Note: the PDK is modified. The flow below ran on ASAP7 with modified .lib files, in which the cells' delays, pin capacitances and power were randomly rescaled. The results are therefore not those of the original ASAP7. The other PDK files (.lef, .gds, wire RC) are unchanged.

==> src/rtl/pipe_skid_reg.sv <==
// Pipeline stage register with valid/ready handshake, optional two-entry skid
// buffer, synchronous flush and a saturating stall-cycle counter.
module pipe_skid_reg #(
  parameter int unsigned CTRL_W = 8,
  parameter int unsigned DATA_W = 160,
  parameter int unsigned SKID   = 1,
  parameter int unsigned CNT_W  = 16
) (
  input  logic              clk,
  input  logic              rst,
  input  logic              flush,
  input  logic              in_valid,
  output logic              in_ready,
  input  logic [CTRL_W-1:0] in_ctrl,
  input  logic [DATA_W-1:0] in_data,
  output logic              out_valid,
  input  logic              out_ready,
  output logic [CTRL_W-1:0] out_ctrl,
  output logic [DATA_W-1:0] out_data,
  output logic [CNT_W-1:0]  stall_cnt
);

  localparam logic [CNT_W-1:0] CNT_MAX = '1;

  // State encoding is {s_valid, m_valid}.
  typedef enum logic [1:0] {
    EMPTY = 2'b00,
    ONE   = 2'b01,
    FULL  = 2'b11
  } state_t;

  logic              m_valid;
  logic [CTRL_W-1:0] m_ctrl;
  logic [DATA_W-1:0] m_data;
  logic              in_fire;
  logic              out_fire;

  assign in_fire   = in_valid & in_ready;
  assign out_fire  = m_valid & out_ready;
  assign out_valid = m_valid;
  // m_ctrl is zeroed whenever m_valid drops, so no output gating is needed.
  assign out_ctrl  = m_ctrl;
  assign out_data  = m_data;

  // Saturating stall counter; only reset clears it.
  always_ff @(posedge clk) begin
    if (rst) begin
      stall_cnt <= '0;
    end else if (m_valid && !out_ready && stall_cnt != CNT_MAX) begin
      stall_cnt <= stall_cnt + CNT_W'(1);
    end
  end

  generate
    if (SKID != 0) begin : g_skid
      state_t            state;
      logic [CTRL_W-1:0] s_ctrl;
      logic [DATA_W-1:0] s_data;

      assign m_valid  = state[0];
      assign in_ready = ~state[1];

      always_ff @(posedge clk) begin
        if (rst) begin
          state  <= EMPTY;
          m_ctrl <= '0;
          m_data <= '0;
          s_ctrl <= '0;
          s_data <= '0;
        end else if (flush) begin
          state  <= EMPTY;
          m_ctrl <= '0;
          s_ctrl <= '0;
        end else begin
          case (state)
            EMPTY: begin
              if (in_fire) begin
                state  <= ONE;
                m_ctrl <= in_ctrl;
                m_data <= in_data;
              end
            end
            ONE: begin
              if (in_fire && out_fire) begin
                m_ctrl <= in_ctrl;
                m_data <= in_data;
              end else if (out_fire) begin
                state  <= EMPTY;
                m_ctrl <= '0;
              end else if (in_fire) begin
                state  <= FULL;
                s_ctrl <= in_ctrl;
                s_data <= in_data;
              end
            end
            FULL: begin
              // in_ready is low here, so only the drain path applies.
              if (out_fire) begin
                state  <= ONE;
                m_ctrl <= s_ctrl;
                m_data <= s_data;
                s_ctrl <= '0;
              end
            end
            default: begin
              state  <= EMPTY;
              m_ctrl <= '0;
              s_ctrl <= '0;
            end
          endcase
        end
      end
    end else begin : g_single
      assign in_ready = ~m_valid | out_ready;

      always_ff @(posedge clk) begin
        if (rst) begin
          m_valid <= 1'b0;
          m_ctrl  <= '0;
          m_data  <= '0;
        end else if (flush) begin
          m_valid <= 1'b0;
          m_ctrl  <= '0;
        end else if (in_fire) begin
          m_valid <= 1'b1;
          m_ctrl  <= in_ctrl;
          m_data  <= in_data;
        end else if (out_fire) begin
          m_valid <= 1'b0;
          m_ctrl  <= '0;
        end
      end
    end
  endgenerate

endmodule

==> config.mk <==
export PLATFORM = asap7
export DESIGN_NAME = pipe_skid_reg
export DESIGN_NICKNAME = d
export VERILOG_FILES = /design/src/rtl/pipe_skid_reg.sv
export SDC_FILE = /design/constraint.sdc
export NUM_CORES = 1
export LEC_CHECK = 0
export BC_NLDM_LIB_FILES = /design/modified/asap7sc7p5t_AO_RVT_FF_nldm_211120.lib /design/modified/asap7sc7p5t_INVBUF_RVT_FF_nldm_220122.lib /design/modified/asap7sc7p5t_OA_RVT_FF_nldm_211120.lib /design/modified/asap7sc7p5t_SIMPLE_RVT_FF_nldm_211120.lib /design/modified/asap7sc7p5t_SEQ_RVT_FF_nldm_220123.lib
export BUFFER_PORTS_ARGS = -buffer_cell BUFx2_ASAP7_75t_R
export CAP_MARGIN = 25
export CORE_MARGIN = 1
export CORE_UTILIZATION = 50
export CORNER = BC
export CTS_CLUSTER_DIAMETER = 40
export DETAILED_ROUTE_END_ITERATION = 6
export PLACE_DENSITY_LB_ADDON = 0.12
export SLEW_MARGIN = 5
export SYNTH_ARGS = -nofsm -noshare
export SYNTH_HDL_FRONTEND = slang
export SYNTH_SLANG_ARGS = --single-unit
==> constraint.sdc <==
# times in ps, capacitances in fF
create_clock -name clk -period 143 [get_ports clk]
set_input_delay 14.3 -clock clk [delete_from_list [all_inputs] [get_ports clk]]
set_output_delay 14.3 -clock clk [all_outputs]
set_load 5 [all_outputs]
==> asap7_excerpts/config.mk <==
# Excerpt of asap7/config.mk
# A value set with ?= is a default, which the design's own settings replace.
export DONT_USE_CELLS          = *x1p*_ASAP7* *xp*_ASAP7*
export DONT_USE_CELLS          += SDF* ICG*
export PLACE_DENSITY ?= 0.60
export MIN_ROUTING_LAYER       ?= M2
export MIN_CLK_ROUTING_LAYER   ?= M4
export MAX_ROUTING_LAYER       ?= M7
==> asap7_excerpts/tech.lef <==
# Excerpt of asap7/lef/asap7_tech_1x_201209.lef
LAYER M2
  TYPE ROUTING ;
  DIRECTION HORIZONTAL ;
  WIDTH 0.018 ;
  PITCH 0.045 0.036 ;
END M2
LAYER M3
  TYPE ROUTING ;
  DIRECTION VERTICAL ;
  PITCH 0.036 ;
  WIDTH 0.018 ;
END M3
LAYER M4
  TYPE ROUTING ;
  DIRECTION HORIZONTAL ;
  PITCH 0.048 ;
  WIDTH 0.024 ;
END M4
LAYER M5
  TYPE ROUTING ;
  DIRECTION VERTICAL ;
  PITCH 0.048 ;
  WIDTH 0.024 ;
END M5
LAYER M6
  TYPE ROUTING ;
  DIRECTION HORIZONTAL ;
  PITCH 0.064 ;
  WIDTH 0.032 ;
END M6
LAYER M7
  TYPE ROUTING ;
  DIRECTION VERTICAL ;
  PITCH 0.064 ;
  WIDTH 0.032 ;
  TYPE ROUTING ;
  DIRECTION VERTICAL ;
END M7
# Excerpt of asap7/lef/asap7sc7p5t_28_R_1x_220121a.lef
SITE asap7sc7p5t
  CLASS CORE ;
  SIZE 0.054 BY 0.270 ;
END asap7sc7p5t
==> asap7_excerpts/setRC.tcl <==
# Excerpt of asap7/setRC.tcl
# Resistance in kohm and capacitance in fF, per um of wire. Final timing uses extracted values instead.
set_layer_rc -layer M2 -resistance 4.62311E-02 -capacitance 1.84542E-01
set_layer_rc -layer M3 -resistance 3.63251E-02 -capacitance 1.53955E-01
set_layer_rc -layer M4 -resistance 2.03083E-02 -capacitance 1.89434E-01
set_layer_rc -layer M5 -resistance 1.93005E-02 -capacitance 1.71593E-01
set_layer_rc -layer M6 -resistance 1.18619E-02 -capacitance 1.76146E-01
set_layer_rc -layer M7 -resistance 1.25311E-02 -capacitance 1.47030E-01
set_wire_rc -signal -resistance 3.23151E-02 -capacitance 1.73323E-01
set_wire_rc -clock -resistance 5.13971E-02 -capacitance 1.44549E-01
==> asap7_excerpts/modified/cells.lib <==
/* Modified .lib (not the original ASAP7 values) */
/* An excerpt, not the whole library; the values are the modified ones that the flow read. It holds,
   for a selection of cell families, the type with the most instances after synthesis of run 1. Some
   cells of the worst setup path after synthesis of run 1 are included. Delay tables are given for
   some arcs of that path, cut to the rows and columns near its slews and loads. Where several
   tables fit an arc's edges, the slowest sets its delay; tables that set no delay on this path are
   left out. The other tables are samples, cut to their first index points. Units and nominal
   conditions, the same in each file, are given once. Everything else is left out. */
/* /design/modified/asap7sc7p5t_AO_RVT_FF_nldm_211120.lib (modified) */
library (asap7sc7p5t_AO_RVT_FF_nldm_211120) {
  delay_model : table_lookup;
  capacitive_load_unit (1,ff);
  leakage_power_unit : "1pW";
  time_unit : "1ps";
  voltage_unit : "1V";
  nom_voltage : 0.77;
  lu_table_template (delay_template_7x7_x1) {
    variable_1 : input_net_transition;
    variable_2 : total_output_net_capacitance;
  }
  cell (AO21x2_ASAP7_75t_R) {
    area : 0.10206;
    pin (Y) {
      direction : output;
      function : "(A1 * A2) + (B)";
      timing () {
        related_pin : "A1";
        timing_sense : positive_unate;
        timing_type : combinational;
        cell_rise (delay_template_7x7_x1) {
          index_1 ("5, 10");
          index_2 ("2.88, 5.76");
          values ( \
            "18.9129, 23.6225", \
            "19.9129, 24.6164" \
          );
        }
      }
    }
    pin (A1) {
      direction : input;
      capacitance : 0.532886;
    }
    pin (A2) {
      direction : input;
      capacitance : 0.54658;
    }
    pin (B) {
      direction : input;
      capacitance : 0.546797;
    }
  }
  cell (AOI211x1_ASAP7_75t_R) {
    area : 0.17496;
    leakage_power () {
      value : 46.937;
    }
    pin (Y) {
      direction : output;
      function : "(!A1 * !B * !C) + (!A2 * !B * !C)";
    }
    pin (A1) {
      direction : input;
      capacitance : 0.787562;
    }
    pin (A2) {
      direction : input;
      capacitance : 0.85742;
    }
    pin (B) {
      direction : input;
      capacitance : 0.838563;
    }
    pin (C) {
      direction : input;
      capacitance : 0.911325;
    }
  }
}
/* /design/modified/asap7sc7p5t_INVBUF_RVT_FF_nldm_220122.lib (modified) */
library (asap7sc7p5t_INVBUF_RVT_FF_nldm_211120) {
  lu_table_template (delay_template_7x7_x1) {
    variable_1 : input_net_transition;
    variable_2 : total_output_net_capacitance;
  }
  cell (BUFx12f_ASAP7_75t_R) {
    area : 0.26244;
    pin (Y) {
      direction : output;
      function : "A";
      timing () {
        related_pin : "A";
        timing_sense : positive_unate;
        timing_type : combinational;
        cell_fall (delay_template_7x7_x1) {
          index_1 ("10, 20, 40");
          index_2 ("5.76, 11.52, 23.04, 46.08");
          values ( \
            "9.97546, 11.2342, 13.3486, 17.0783", \
            "12.1426, 13.411, 15.538, 19.2779", \
            "15.2815, 16.6149, 18.8123, 22.6174" \
          );
        }
      }
    }
    pin (A) {
      direction : input;
      capacitance : 2.86193;
    }
  }
  cell (BUFx2_ASAP7_75t_R) {
    area : 0.0729;
    leakage_power () {
      value : 66.9735;
    }
    pin (Y) {
      direction : output;
      function : "A";
    }
    pin (A) {
      direction : input;
      capacitance : 0.634746;
    }
  }
  cell (INVx1_ASAP7_75t_R) {
    area : 0.04374;
    leakage_power () {
      value : 41.7487;
    }
    pin (Y) {
      direction : output;
      function : "!A";
    }
    pin (A) {
      direction : input;
      capacitance : 0.676879;
    }
  }
  cell (INVx4_ASAP7_75t_R) {
    area : 0.08748;
    pin (Y) {
      direction : output;
      function : "!A";
      timing () {
        related_pin : "A";
        timing_sense : negative_unate;
        timing_type : combinational;
        cell_rise (delay_template_7x7_x1) {
          index_1 ("5, 10, 20");
          index_2 ("2.88, 5.76, 11.52");
          values ( \
            "5.21551, 7.27631, 11.3672", \
            "6.69169, 9.09513, 13.2116", \
            "8.78551, 11.9272, 16.7742" \
          );
        }
      }
    }
    pin (A) {
      direction : input;
      capacitance : 2.56737;
    }
  }
}
/* /design/modified/asap7sc7p5t_OA_RVT_FF_nldm_211120.lib (modified) */
library (asap7sc7p5t_OA_RVT_FF_nldm_211120) {
  lu_table_template (delay_template_7x7_x1) {
    variable_1 : input_net_transition;
    variable_2 : total_output_net_capacitance;
  }
  power_lut_template (power_template_7x7_x1) {
    variable_1 : input_transition_time;
    variable_2 : total_output_net_capacitance;
  }
  cell (OA211x2_ASAP7_75t_R) {
    area : 0.11664;
    leakage_power () {
      value : 83.5012;
    }
    pin (Y) {
      direction : output;
      function : "(A1 * B * C) + (A2 * B * C)";
      timing () {
        related_pin : "C";
        timing_sense : positive_unate;
        timing_type : combinational;
        when : "(A1 * A2 * B)";
        cell_fall (delay_template_7x7_x1) {
          index_1 ("5, 10");
          index_2 ("1.44, 2.88");
          values ( \
            "20.3578, 22.5361", \
            "21.5029, 23.6912" \
          );
        }
      }
      internal_power () {
        related_pin : "C";
        when : "(!A1 * A2 * B)";
        rise_power (power_template_7x7_x1) {
          index_1 ("5, 10, 20");
          index_2 ("1.44, 2.88, 5.76");
          values ( \
            "0.137866, 0.141471, 0.147018", \
            "0.136588, 0.14007, 0.145665", \
            "0.135001, 0.137943, 0.139659" \
          );
        }
      }
    }
    pin (A1) {
      direction : input;
      capacitance : 0.557401;
    }
    pin (A2) {
      direction : input;
      capacitance : 0.587532;
    }
    pin (B) {
      direction : input;
      capacitance : 0.450128;
    }
    pin (C) {
      direction : input;
      capacitance : 0.460679;
    }
  }
}
/* /design/modified/asap7sc7p5t_SIMPLE_RVT_FF_nldm_211120.lib (modified) */
library (asap7sc7p5t_SIMPLE_RVT_FF_nldm_250407) {
  lu_table_template (delay_template_7x7) {
    variable_1 : input_net_transition;
    variable_2 : total_output_net_capacitance;
  }
  power_lut_template (power_template_7x7) {
    variable_1 : input_transition_time;
    variable_2 : total_output_net_capacitance;
  }
  cell (AND3x1_ASAP7_75t_R) {
    area : 0.08748;
    cell_leakage_power : 107.041;
    leakage_power () {
      value : 107.041;
    }
    pin (Y) {
      direction : output;
      function : "(A * B * C)";
      timing () {
        related_pin : "A";
        timing_sense : positive_unate;
        timing_type : combinational;
        cell_rise (delay_template_7x7) {
          index_1 ("5, 10, 20");
          index_2 ("0.72, 1.44");
          values ( \
            "11.8655, 13.7939", \
            "12.8114, 14.7291", \
            "14.6865, 16.6143" \
          );
        }
      }
    }
    pin (A) {
      direction : input;
      capacitance : 0.685988;
    }
    pin (B) {
      direction : input;
      capacitance : 0.643069;
    }
    pin (C) {
      direction : input;
      capacitance : 0.677688;
    }
  }
  cell (NAND2x1_ASAP7_75t_R) {
    area : 0.08748;
    cell_leakage_power : 102.962;
    leakage_power () {
      value : 102.962;
    }
    pin (Y) {
      direction : output;
      function : "(!A) + (!B)";
      timing () {
        related_pin : "A";
        timing_sense : negative_unate;
        timing_type : combinational;
        cell_rise (delay_template_7x7) {
          index_1 ("5, 10, 20");
          index_2 ("0.72, 1.44, 2.88");
          values ( \
            "4.96316, 6.24461, 8.73555", \
            "6.01215, 7.30125, 9.80915", \
            "7.86835, 9.40218, 12.009" \
          );
        }
      }
      internal_power () {
        related_pin : "B";
        rise_power (power_template_7x7) {
          index_1 ("5, 10, 20");
          index_2 ("0.72, 1.44");
          values ( \
            "0.266762, 0.291657", \
            "0.243302, 0.264902", \
            "0.235009, 0.24793" \
          );
        }
      }
    }
    pin (A) {
      direction : input;
      capacitance : 1.20846;
    }
    pin (B) {
      direction : input;
      capacitance : 1.21022;
    }
  }
  cell (NOR2x1_ASAP7_75t_R) {
    area : 0.08748;
    cell_leakage_power : 59.176;
    leakage_power () {
      value : 59.176;
    }
    pin (Y) {
      direction : output;
      function : "(!A * !B)";
    }
    pin (A) {
      direction : input;
      capacitance : 1.08944;
    }
    pin (B) {
      direction : input;
      capacitance : 1.10419;
    }
  }
  cell (NOR3x2_ASAP7_75t_R) {
    area : 0.2916;
    pin (Y) {
      direction : output;
      function : "(!A * !B * !C)";
      timing () {
        related_pin : "C";
        timing_sense : negative_unate;
        timing_type : combinational;
        cell_fall (delay_template_7x7) {
          index_1 ("10, 20, 40");
          index_2 ("5.76, 11.52");
          values ( \
            "12.8225, 18.2231", \
            "15.2439, 20.672", \
            "19.6557, 25.5923" \
          );
        }
      }
    }
    pin (A) {
      direction : input;
      capacitance : 2.90047;
    }
    pin (B) {
      direction : input;
      capacitance : 2.83544;
    }
    pin (C) {
      direction : input;
      capacitance : 2.63188;
    }
  }
  cell (OR3x1_ASAP7_75t_R) {
    area : 0.08748;
    cell_leakage_power : 56.7892;
    leakage_power () {
      value : 56.7892;
    }
    pin (Y) {
      direction : output;
      function : "(A) + (B) + (C)";
      timing () {
        related_pin : "A";
        timing_sense : positive_unate;
        timing_type : combinational;
        cell_rise (delay_template_7x7) {
          index_1 ("5, 10, 20");
          index_2 ("0.72, 1.44");
          values ( \
            "6.79016, 8.20495", \
            "7.7467, 9.16327", \
            "9.05325, 10.4902" \
          );
        }
      }
    }
    pin (A) {
      direction : input;
      capacitance : 0.594862;
    }
    pin (B) {
      direction : input;
      capacitance : 0.558;
    }
    pin (C) {
      direction : input;
      capacitance : 0.588104;
    }
  }
  cell (XNOR2x2_ASAP7_75t_R) {
    area : 0.16038;
    cell_leakage_power : 256.246;
    leakage_power () {
      value : 256.246;
    }
    pin (Y) {
      direction : output;
      function : "(A * B) + (!A * !B)";
      timing () {
        related_pin : "A";
        timing_sense : non_unate;
        timing_type : combinational;
        cell_rise (delay_template_7x7) {
          index_1 ("5, 10, 20");
          index_2 ("1.44, 2.88");
          values ( \
            "12.2338, 13.5716", \
            "12.9155, 14.2565", \
            "14.1086, 15.4479" \
          );
        }
      }
    }
    pin (A) {
      direction : input;
      capacitance : 0.984838;
    }
    pin (B) {
      direction : input;
      capacitance : 0.923049;
    }
  }
}
/* /design/modified/asap7sc7p5t_SEQ_RVT_FF_nldm_220123.lib (modified) */
library (asap7sc7p5t_SEQ_RVT_FF_nldm_220123) {
  lu_table_template (delay_template_7x7) {
    variable_1 : input_net_transition;
    variable_2 : total_output_net_capacitance;
  }
  power_lut_template (passive_power_template_7x1) {
    variable_1 : input_transition_time;
  }
  cell (DFFHQNx1_ASAP7_75t_R) {
    area : 0.2916;
    leakage_power () {
      value : 179.331;
    }
    pin (QN) {
      direction : output;
      function : "IQN";
      timing () {
        related_pin : "CLK";
        timing_sense : non_unate;
        timing_type : rising_edge;
        cell_fall (delay_template_7x7) {
          index_1 ("5, 10, 20");
          index_2 ("5.76, 11.52");
          values ( \
            "36.3064, 46.9462", \
            "37.4069, 48.0362", \
            "39.3601, 50.0112" \
          );
        }
      }
    }
    pin (CLK) {
      direction : input;
      capacitance : 0.412388;
      internal_power () {
        when : "(!D * !QN)";
        fall_power (passive_power_template_7x1) {
          index_1 ("5, 10, 20");
          values ( \
            "0.394167, 0.390985, 0.388153" \
          );
        }
      }
    }
    pin (D) {
      direction : input;
      capacitance : 0.490866;
    }
    ff (IQN,IQNN) {
      clocked_on : "CLK";
      next_state : "!D";
    }
  }
}
(results with the modified .lib)
Cells and area after synthesis of run 1, for the excerpt's cell types:

Cells by type
* DFFHQNx1: number 354, area 103.226 µm²
* NAND2x1: number 332, area 29.043 µm²
* OA211x2: number 324, area 37.791 µm²
* INVx1: number 195, area 8.529 µm²
* AOI211x1: number 160, area 27.994 µm²
* BUFx2: number 108, area 7.873 µm²
* AND3x1: number 25, area 2.187 µm²
* NOR2x1: number 10, area 0.875 µm²
* OR3x1: number 9, area 0.787 µm²
* XNOR2x2: number 4, area 0.642 µm²
* NOR3x2: number 1, area 0.292 µm²
* BUFx12f: number 1, area 0.262 µm²
* AO21x2: number 1, area 0.102 µm²
* INVx4: number 1, area 0.087 µm²
* other types (15): number 99, area 10.716 µm²
* all cells: number 1624, area 230.408 µm²

Slew, load and delay along the worst setup path after synthesis of run 1:

No wires, ideal clock.

* path type: reg-to-reg
* launch clock arrival: 0.0 ps

Arcs
* DFFHQNx1: pins CLK to QN, transitions rise to fall, slew at the input 0.0 ps, fanout 2, load capacitance 6.46 fF, arc delay 36.5 ps
* BUFx6f: pins A to Y, transitions fall to fall, slew at the input 29.8 ps, fanout 8, load capacitance 7.13 fF, arc delay 15.1 ps
* INVx4: pins A to Y, transitions fall to rise, slew at the input 7.4 ps, fanout 4, load capacitance 2.22 fF, arc delay 5.4 ps
* AO21x2: pins A1 to Y, transitions rise to rise, slew at the input 6.0 ps, fanout 2, load capacitance 3.10 fF, arc delay 19.5 ps
* NOR3x2: pins C to Y, transitions rise to fall, slew at the input 14.4 ps, fanout 7, load capacitance 6.66 fF, arc delay 14.7 ps
* BUFx12f: pins A to Y, transitions fall to fall, slew at the input 20.2 ps, fanout 10, load capacitance 14.63 fF, arc delay 14.0 ps
* BUFx6f: pins A to Y, transitions fall to fall, slew at the input 8.1 ps, fanout 10, load capacitance 4.52 fF, arc delay 9.8 ps
* OA211x2: pins C to Y, transitions fall to fall, slew at the input 5.2 ps, fanout 1, load capacitance 0.84 fF, arc delay 19.5 ps
* AOI211x1: pins B to Y, transitions fall to rise, slew at the input 7.3 ps, fanout 1, load capacitance 0.49 fF, arc delay 9.7 ps

* arrival: 144.2 ps
* required time: 133.1 ps
* slack: -11.1 ps

(results with the modified .lib)
==> results of run 1 <==
routing by layer:
| layer | routed length [um] | track usage (%) |
|---|---|---|
| M2 | 2270 | 28.2 |
| M3 | 2910 | 24.5 |
| M5 | 227 | 3.01 |
| M6 | 0 | 0 |
| M7 | 0 | 0 |
| M4 | 601 | 3.21 |
per-stage QoR:
step	total power (W)	hold slack [ps]
3_5_place_dp	0.00322	27.4
2_1_floorplan	0.00292	22.6
3_3_place_gp	0.00322	27.3
5_1_grt	0.00535	0.219
6_report	0.00519	1.86
4_1_cts	0.00514	-4.37
logic make-up after synthesis:
kind of cell,Yosys count,synth area share (%)
compound gates,521,30.3
buf+inv,347,9.28
simple gates,398,15.3
flops,354,44.8
xor+xnor,4,0.278
flip-flops by register name, summed over array words and instances (netlist names):
| signal | flops |
|---|---|
| g_skid.s_data | 160 |
| stall_cnt | 16 |
| g_skid.s_ctrl | 8 |
| out_data | 160 |
| out_ctrl | 8 |
| g_skid.state | 2 |
timing repair:
item / 4_1_cts / 5_1_grt
setup buffers: 8 / 4
cloned: 9 / 16
pin swaps: 42 / 28
hold endpoints to repair: 340 / 86
hold buffers: 426 / 85
resized for setup: 53 / 54
setup endpoints to repair: 183 / 261
critical path, cell delays in order, from the launching register on:
cell	delay, ps
DFFHQNx2	33
INVx4	7
AO21x2	23
BUFx6f	11
OR3x2	22
BUFx6f	14
BUFx6f	15
AOI211x1	11
cell usage in the layout, fill, tap and decap left out, types with 16 or more instances in the layout:
cell type,n
BUFx12f,21
NAND2x1,325
BUFx16f,16
BUFx2,868
BUFx3,39
AND3x1,25
BUFx6f,59
OA211x2,324
DFFHQNx1,352
AOI211x1,160
INVx1,194
cell type report:
| type | count | area (um2) |
|---|---|---|
| Clock buffer | 27 | 6.12 |
| Clock inverter | 2 | 0.146 |
| Fill cell | 2148 | 145 |
| Inverter | 196 | 8.65 |
| Multi-Input combinational cell | 924 | 107 |
| Sequential cell | 354 | 103 |
| Tap cell | 158 | 4.61 |
| Timing Repair Buffer | 994 | 83.1 |
final timing paths:
kind | slack [ps] | from | to | depth (start not counted)
worst max-delay path | -15 | g_skid.state[1] | out_data[86] | 7
worst max register to register | -15 | g_skid.state[1] | out_data[86] | 7
worst min-delay path | 2 | in_ctrl[1] | g_skid.s_ctrl[1] | 5
worst min register to register | 27 | stall_cnt[14] | stall_cnt[14] | 1
where the power goes:
group | switching (W) | internal [W]
Sequential | 0.000103 | 0.00213
Clock | 0.00113 | 0.000634
Combinational | 0.000749 | 0.000448
Total | 0.00198 | 0.00321
==> impl_metrics.yaml, run 1 <==
drt:
  dr.pass1.iters: 4
  num_vias: 19300
  drt_iter0_drc: 360
  routedWlPerCell_um: 2.26
  ant_nets: 0
  drt_wl_total_mm: 6.01
  drc: 0
  viasPerCell: 7.26
placement:
  post_dp_cell_area_um2: 260
  pre_cts_slack_ps: -8.92
  dp_hpwl_mm: 3.70
  gp_congestion: 0.559
  dp_cells: 2082
  port_buffers: 358
logic_synthesis:
  netlist_top_cells_count: "354 x DFFHQNx1, 332 x NAND2x1, 324 x OA211x2"
  synthCells: 1624
  synthMostInstantiatedCell: "DFFHQNx1"
  synth_top_area_share_pct: 44.8
  synth_area_leader_cell: "DFFHQNx1"
  yosys-top-cells-area: "DFFHQNx1 45%, OA211x2 16%, NAND2x1 13%, AOI211x1 12%, INVx1 3.7%"
  syn-cell-area_um2: 230
  synth_cell_types: 29
  syn_area_per_cell_um2: 0.142
  synth-main-ff-cell: "DFFHQNx1"
  ys_ff_latch: 354
  syn_nets: 1797
  ys_warn_count: 1
  async_flop_share_pct: 0
  ys_seq_area_share_pct: 44.8
global_routing:
  grt_max_degree: 67
  grt_pass1_wl_mm: 8.91
  grt_pass1_vias: 17400
  grt_use_total_pct: 12.1
  grt_overflow: 0
floorplan:
  ioPinCount: 359
  die_y_um: 23.5
  coreArea_um2: 457
  fp-row-count: 79
  start_util_pct: 50.4
  die_x_um: 23.5
  die-area_um2: 551
final_layout:
  final_cells: 2655
  final_area_um2: 313
  drive_above_1_share_pct: 55.7
  nets: 2660
  insertedDiodeCount: 0
  area_growth_pct: 35.7
  utilization_pct: 68.4
timing:
  fmax_mhz: 6320
  fin_tns_setup_ps: -2040
  min_period_ps: 158
  rsz0062_at_grt: "yes"
  finalSetupViolCount: 264
  timing.slew.headroom_pct: 58.0
  slew_viol_final: 0
  finClkSkew_ps: 5.82
  tightest_slew_ps: 134
  finalCritPeriodShare_pct: 111
  setup_slack_ps: -15.3
  hold_viol: 0
power:
  leakage_nw: 194
  p_per_area_nw_per_um2: 16600
  irDropWorstVdd_uv: 13600
hold_path:
  holdCritPathClass: "primary input to flop"
clock_network:
  root_buffer: "BUFx8"
  cts_tree: "done"
  clkSinkCount: 354
  cts_max_path_buffers: 3
  cts_buffers: 17
  clkTransAtPathRegs_ps: 12
  clkLatencyLatePin_ps: 48
  htree_levels: 1
setup_path:
  start_kind: "flop"
  crit_required_ps: 180
  crit_path_end_kind: "flop"
  crit_arrival_ps: 195
  cp_max_fo: 12
  worstSetupPathType: "flop to flop"
status:
  status: "finished with violations"
  violations: "negative setup slack"
run:
  cap_violations: 0
Power figures use the tool's default switching activity.
==> run 2: changes to the inputs <==
Settings changed: CAP_MARGIN 25 to not set, PLACE_DENSITY set to 0.78, PLACE_DENSITY_LB_ADDON 0.12 to not set.
(results with the modified .lib)
==> run 2 against run 1 <==
  * The run ends with negative hold slack, negative setup slack unresolved
  * Hold slack worse by 3.0 ps
  * Clock power is 3% higher
  * Global-route usage is 0.095 points higher
  * Critical path depth stayed put
  * Routed wire length is 1.7% higher
  * First-iteration DRC count is 40% higher
  * Via count is 0.18% lower
  * Setup slack better by 0.67 ps
  * Critical path type unchanged
  * Largest cell class unchanged
  * Largest power group unchanged
==> impl_metrics.yaml, run 2 (synthesis results as in run 1) <==
final_layout:
  layout_commonest_cell: "BUFx2"
  nets: 2628
  area_growth_pct: 33.8
  fillers: 1761
  insertedDiodeCount: 0
  mostFrequentLayoutCells: "839 x BUFx2, 353 x DFFHQNx1, 325 x NAND2x1"
  final_cells: 2622
  drive_above_1_share_pct: 55.2
floorplan:
  die_x_um: 23.5
  ioPinCount: 359
  die_y_um: 23.5
  coreArea_um2: 457
  start_util_pct: 50.4
  die-area_um2: 551
  fp-row-count: 79
timing:
  setup_slack_ps: -14.6
  finalSetupViolCount: 247
  hold_viol: 9
  finClkSkew_ps: 6.66
  finalHoldWorstSlack_ps: -1.12
  rsz0062_at_grt: "yes"
  tightest_slew_ps: 140
  timing.slew.headroom_pct: 56.2
  finalCritPeriodShare_pct: 110
  min_period_ps: 158
  slew_viol_final: 0
  fmax_mhz: 6340
setup_path:
  crit_arrival_ps: 197
  worstSetupStartpoint: "g_skid.state[1]"
  critPathMostFrequentCell: "BUFx6f"
  cp_cell_sequence: "INVx4 > BUFx3 > OR4x2 > BUFx6f > BUFx6f > NAND2x1 > OA211x2"
  reg2reg_from: "g_skid.state[1]"
  cp_max_fo: 21
  timing.reg2reg.setup_slack_ps: -15
  crit_slowest_cell: "DFFHQNx2"
  crit_path_end_kind: "flop"
  crit_required_ps: 182
  start_kind: "flop"
  worstSetupPathType: "flop to flop"
  critPathMaxStageDelay_ps: 34
placement:
  dp_hpwl_mm: 3.71
  port_buffers: 358
  gp_congestion: 0.552
  dp_cells: 2085
  pre_cts_slack_ps: -3.76
global_routing:
  grt_pass1_vias: 17700
  grt_max_degree: 64
  grt_overflow: 0
  grt_pass1_wl_mm: 9.04
  grt_use_total_pct: 12.2
  grt_most_used_layer: "M2"
  gr-usage-m3_pct: 24.6
  grt_use_m2_pct: 28.3
  gr-usage-m4_pct: 3.50
drt:
  m2Wirelength_mm: 2.17
  drc: 0
  viasPerCell: 7.33
  num_vias: 19200
  dr.pass1.iters: 6
  drt_wl_total_mm: 6.11
  drt_iter0_drc: 503
  routedWlPerCell_um: 2.33
  dr_wl_m4_um: 694
  wl_m3_mm: 2.99
  ant_nets: 0
status:
  violations: "negative hold slack, negative setup slack"
  status: "finished with violations"
hold_path:
  min_from: "in_data[59]"
  holdCritPathClass: "primary input to flop"
clock_network:
  htree_levels: 1
  cts_buffers: 17
  clkTransAtPathRegs_ps: 15
  clkSinkCount: 354
  clkLatencyLatePin_ps: 49
  root_buffer: "BUFx8"
  cts_tree: "done"
  cts_max_path_buffers: 3
power:
  power.total_w: 0.00521
  leakage_nw: 191
  p_per_area_nw_per_um2: 16900
  irDropWorstVdd_uv: 17700
run:
  cap_violations: 0
## run 2: cell count changes in the layout (fill, tap and decap cells not counted), moves of 2 or more
cell	previous run	this run
BUFx24	3	1
BUFx2	868	839
INVx5	0	2
INVx3	3	1
BUFx16f	16	14
BUFx3	39	46
BUFx6f	59	52
BUFx4	3	5
BUFx12f	21	18
## run 2: area by class of cell
| class | instances | area [um2] | share of cell area (%) |
|---|---|---|---|
| Clock inverter | 3 | 0.569 | 0.184 |
| Inverter | 196 | 8.70 | 2.82 |
| Clock buffer | 25 | 6.21 | 2.01 |
| Timing Repair Buffer | 962 | 78.4 | 25.4 |
| Sequential cell | 354 | 103 | 33.5 |
| Tap cell | 158 | 4.61 | 1.49 |
| Multi-Input combinational cell | 924 | 107 | 34.6 |
## run 2: per-layer routing
layer  part of all wire [%]  vias up
M7                        0        -
M6                        0        0
M5                      4.2        0
M4                       11      265
M3                       49     1428
M2                       36    10300
M1                        -     7269
## run 2: final timing paths
| path | to | cells past startpoint |
|---|---|---|
| setup / recovery | g_skid.s_data[71] | 7 |
| hold / removal | out_data[59] | 5 |
| setup reg to reg | g_skid.s_data[71] | 7 |
| hold reg to reg | stall_cnt[14] | 1 |
## run 2: stage by stage
step / utilization, % / hold WS (ps) / TNS, ps / area (um2)
after floorplan: - / 22.6 / -974 / 231
after global placement: 56.9 / 27.3 / -38.9 / 260
after detailed placement: 56.9 / 27.5 / -60.6 / 260
after CTS: 65.2 / -5.67 / -19.3 / 298
after global routing: 67.4 / -0.168 / -2344 / 308
final: 67.4 / -1.12 / -1153 / 308
## run 2: power breakdown
group	total (W)	internal (W)	switching, W
combinational	0.00116	0.000422	0.000741
sequential	0.00223	0.00213	0.000106
clock	0.00181	0.000670	0.00114
## run 2: what timing repair did
action,in CTS,in global routing
gates resized for setup,8,62
setup buffers,0,15
pin swaps,12,15
endpoints found under the setup margin,94,301
hold buffers,423,56
hold endpoints to repair,338,55
cloned,0,15
## run 2: critical path: cells and delay by family (launching register included)
family | cells | cell delay (ps)
AO/OA/AOI/OAI | 1 | 14
buffers and inverters | 4 | 46
flip-flops | 1 | 34
AND/OR/NAND/NOR | 2 | 33
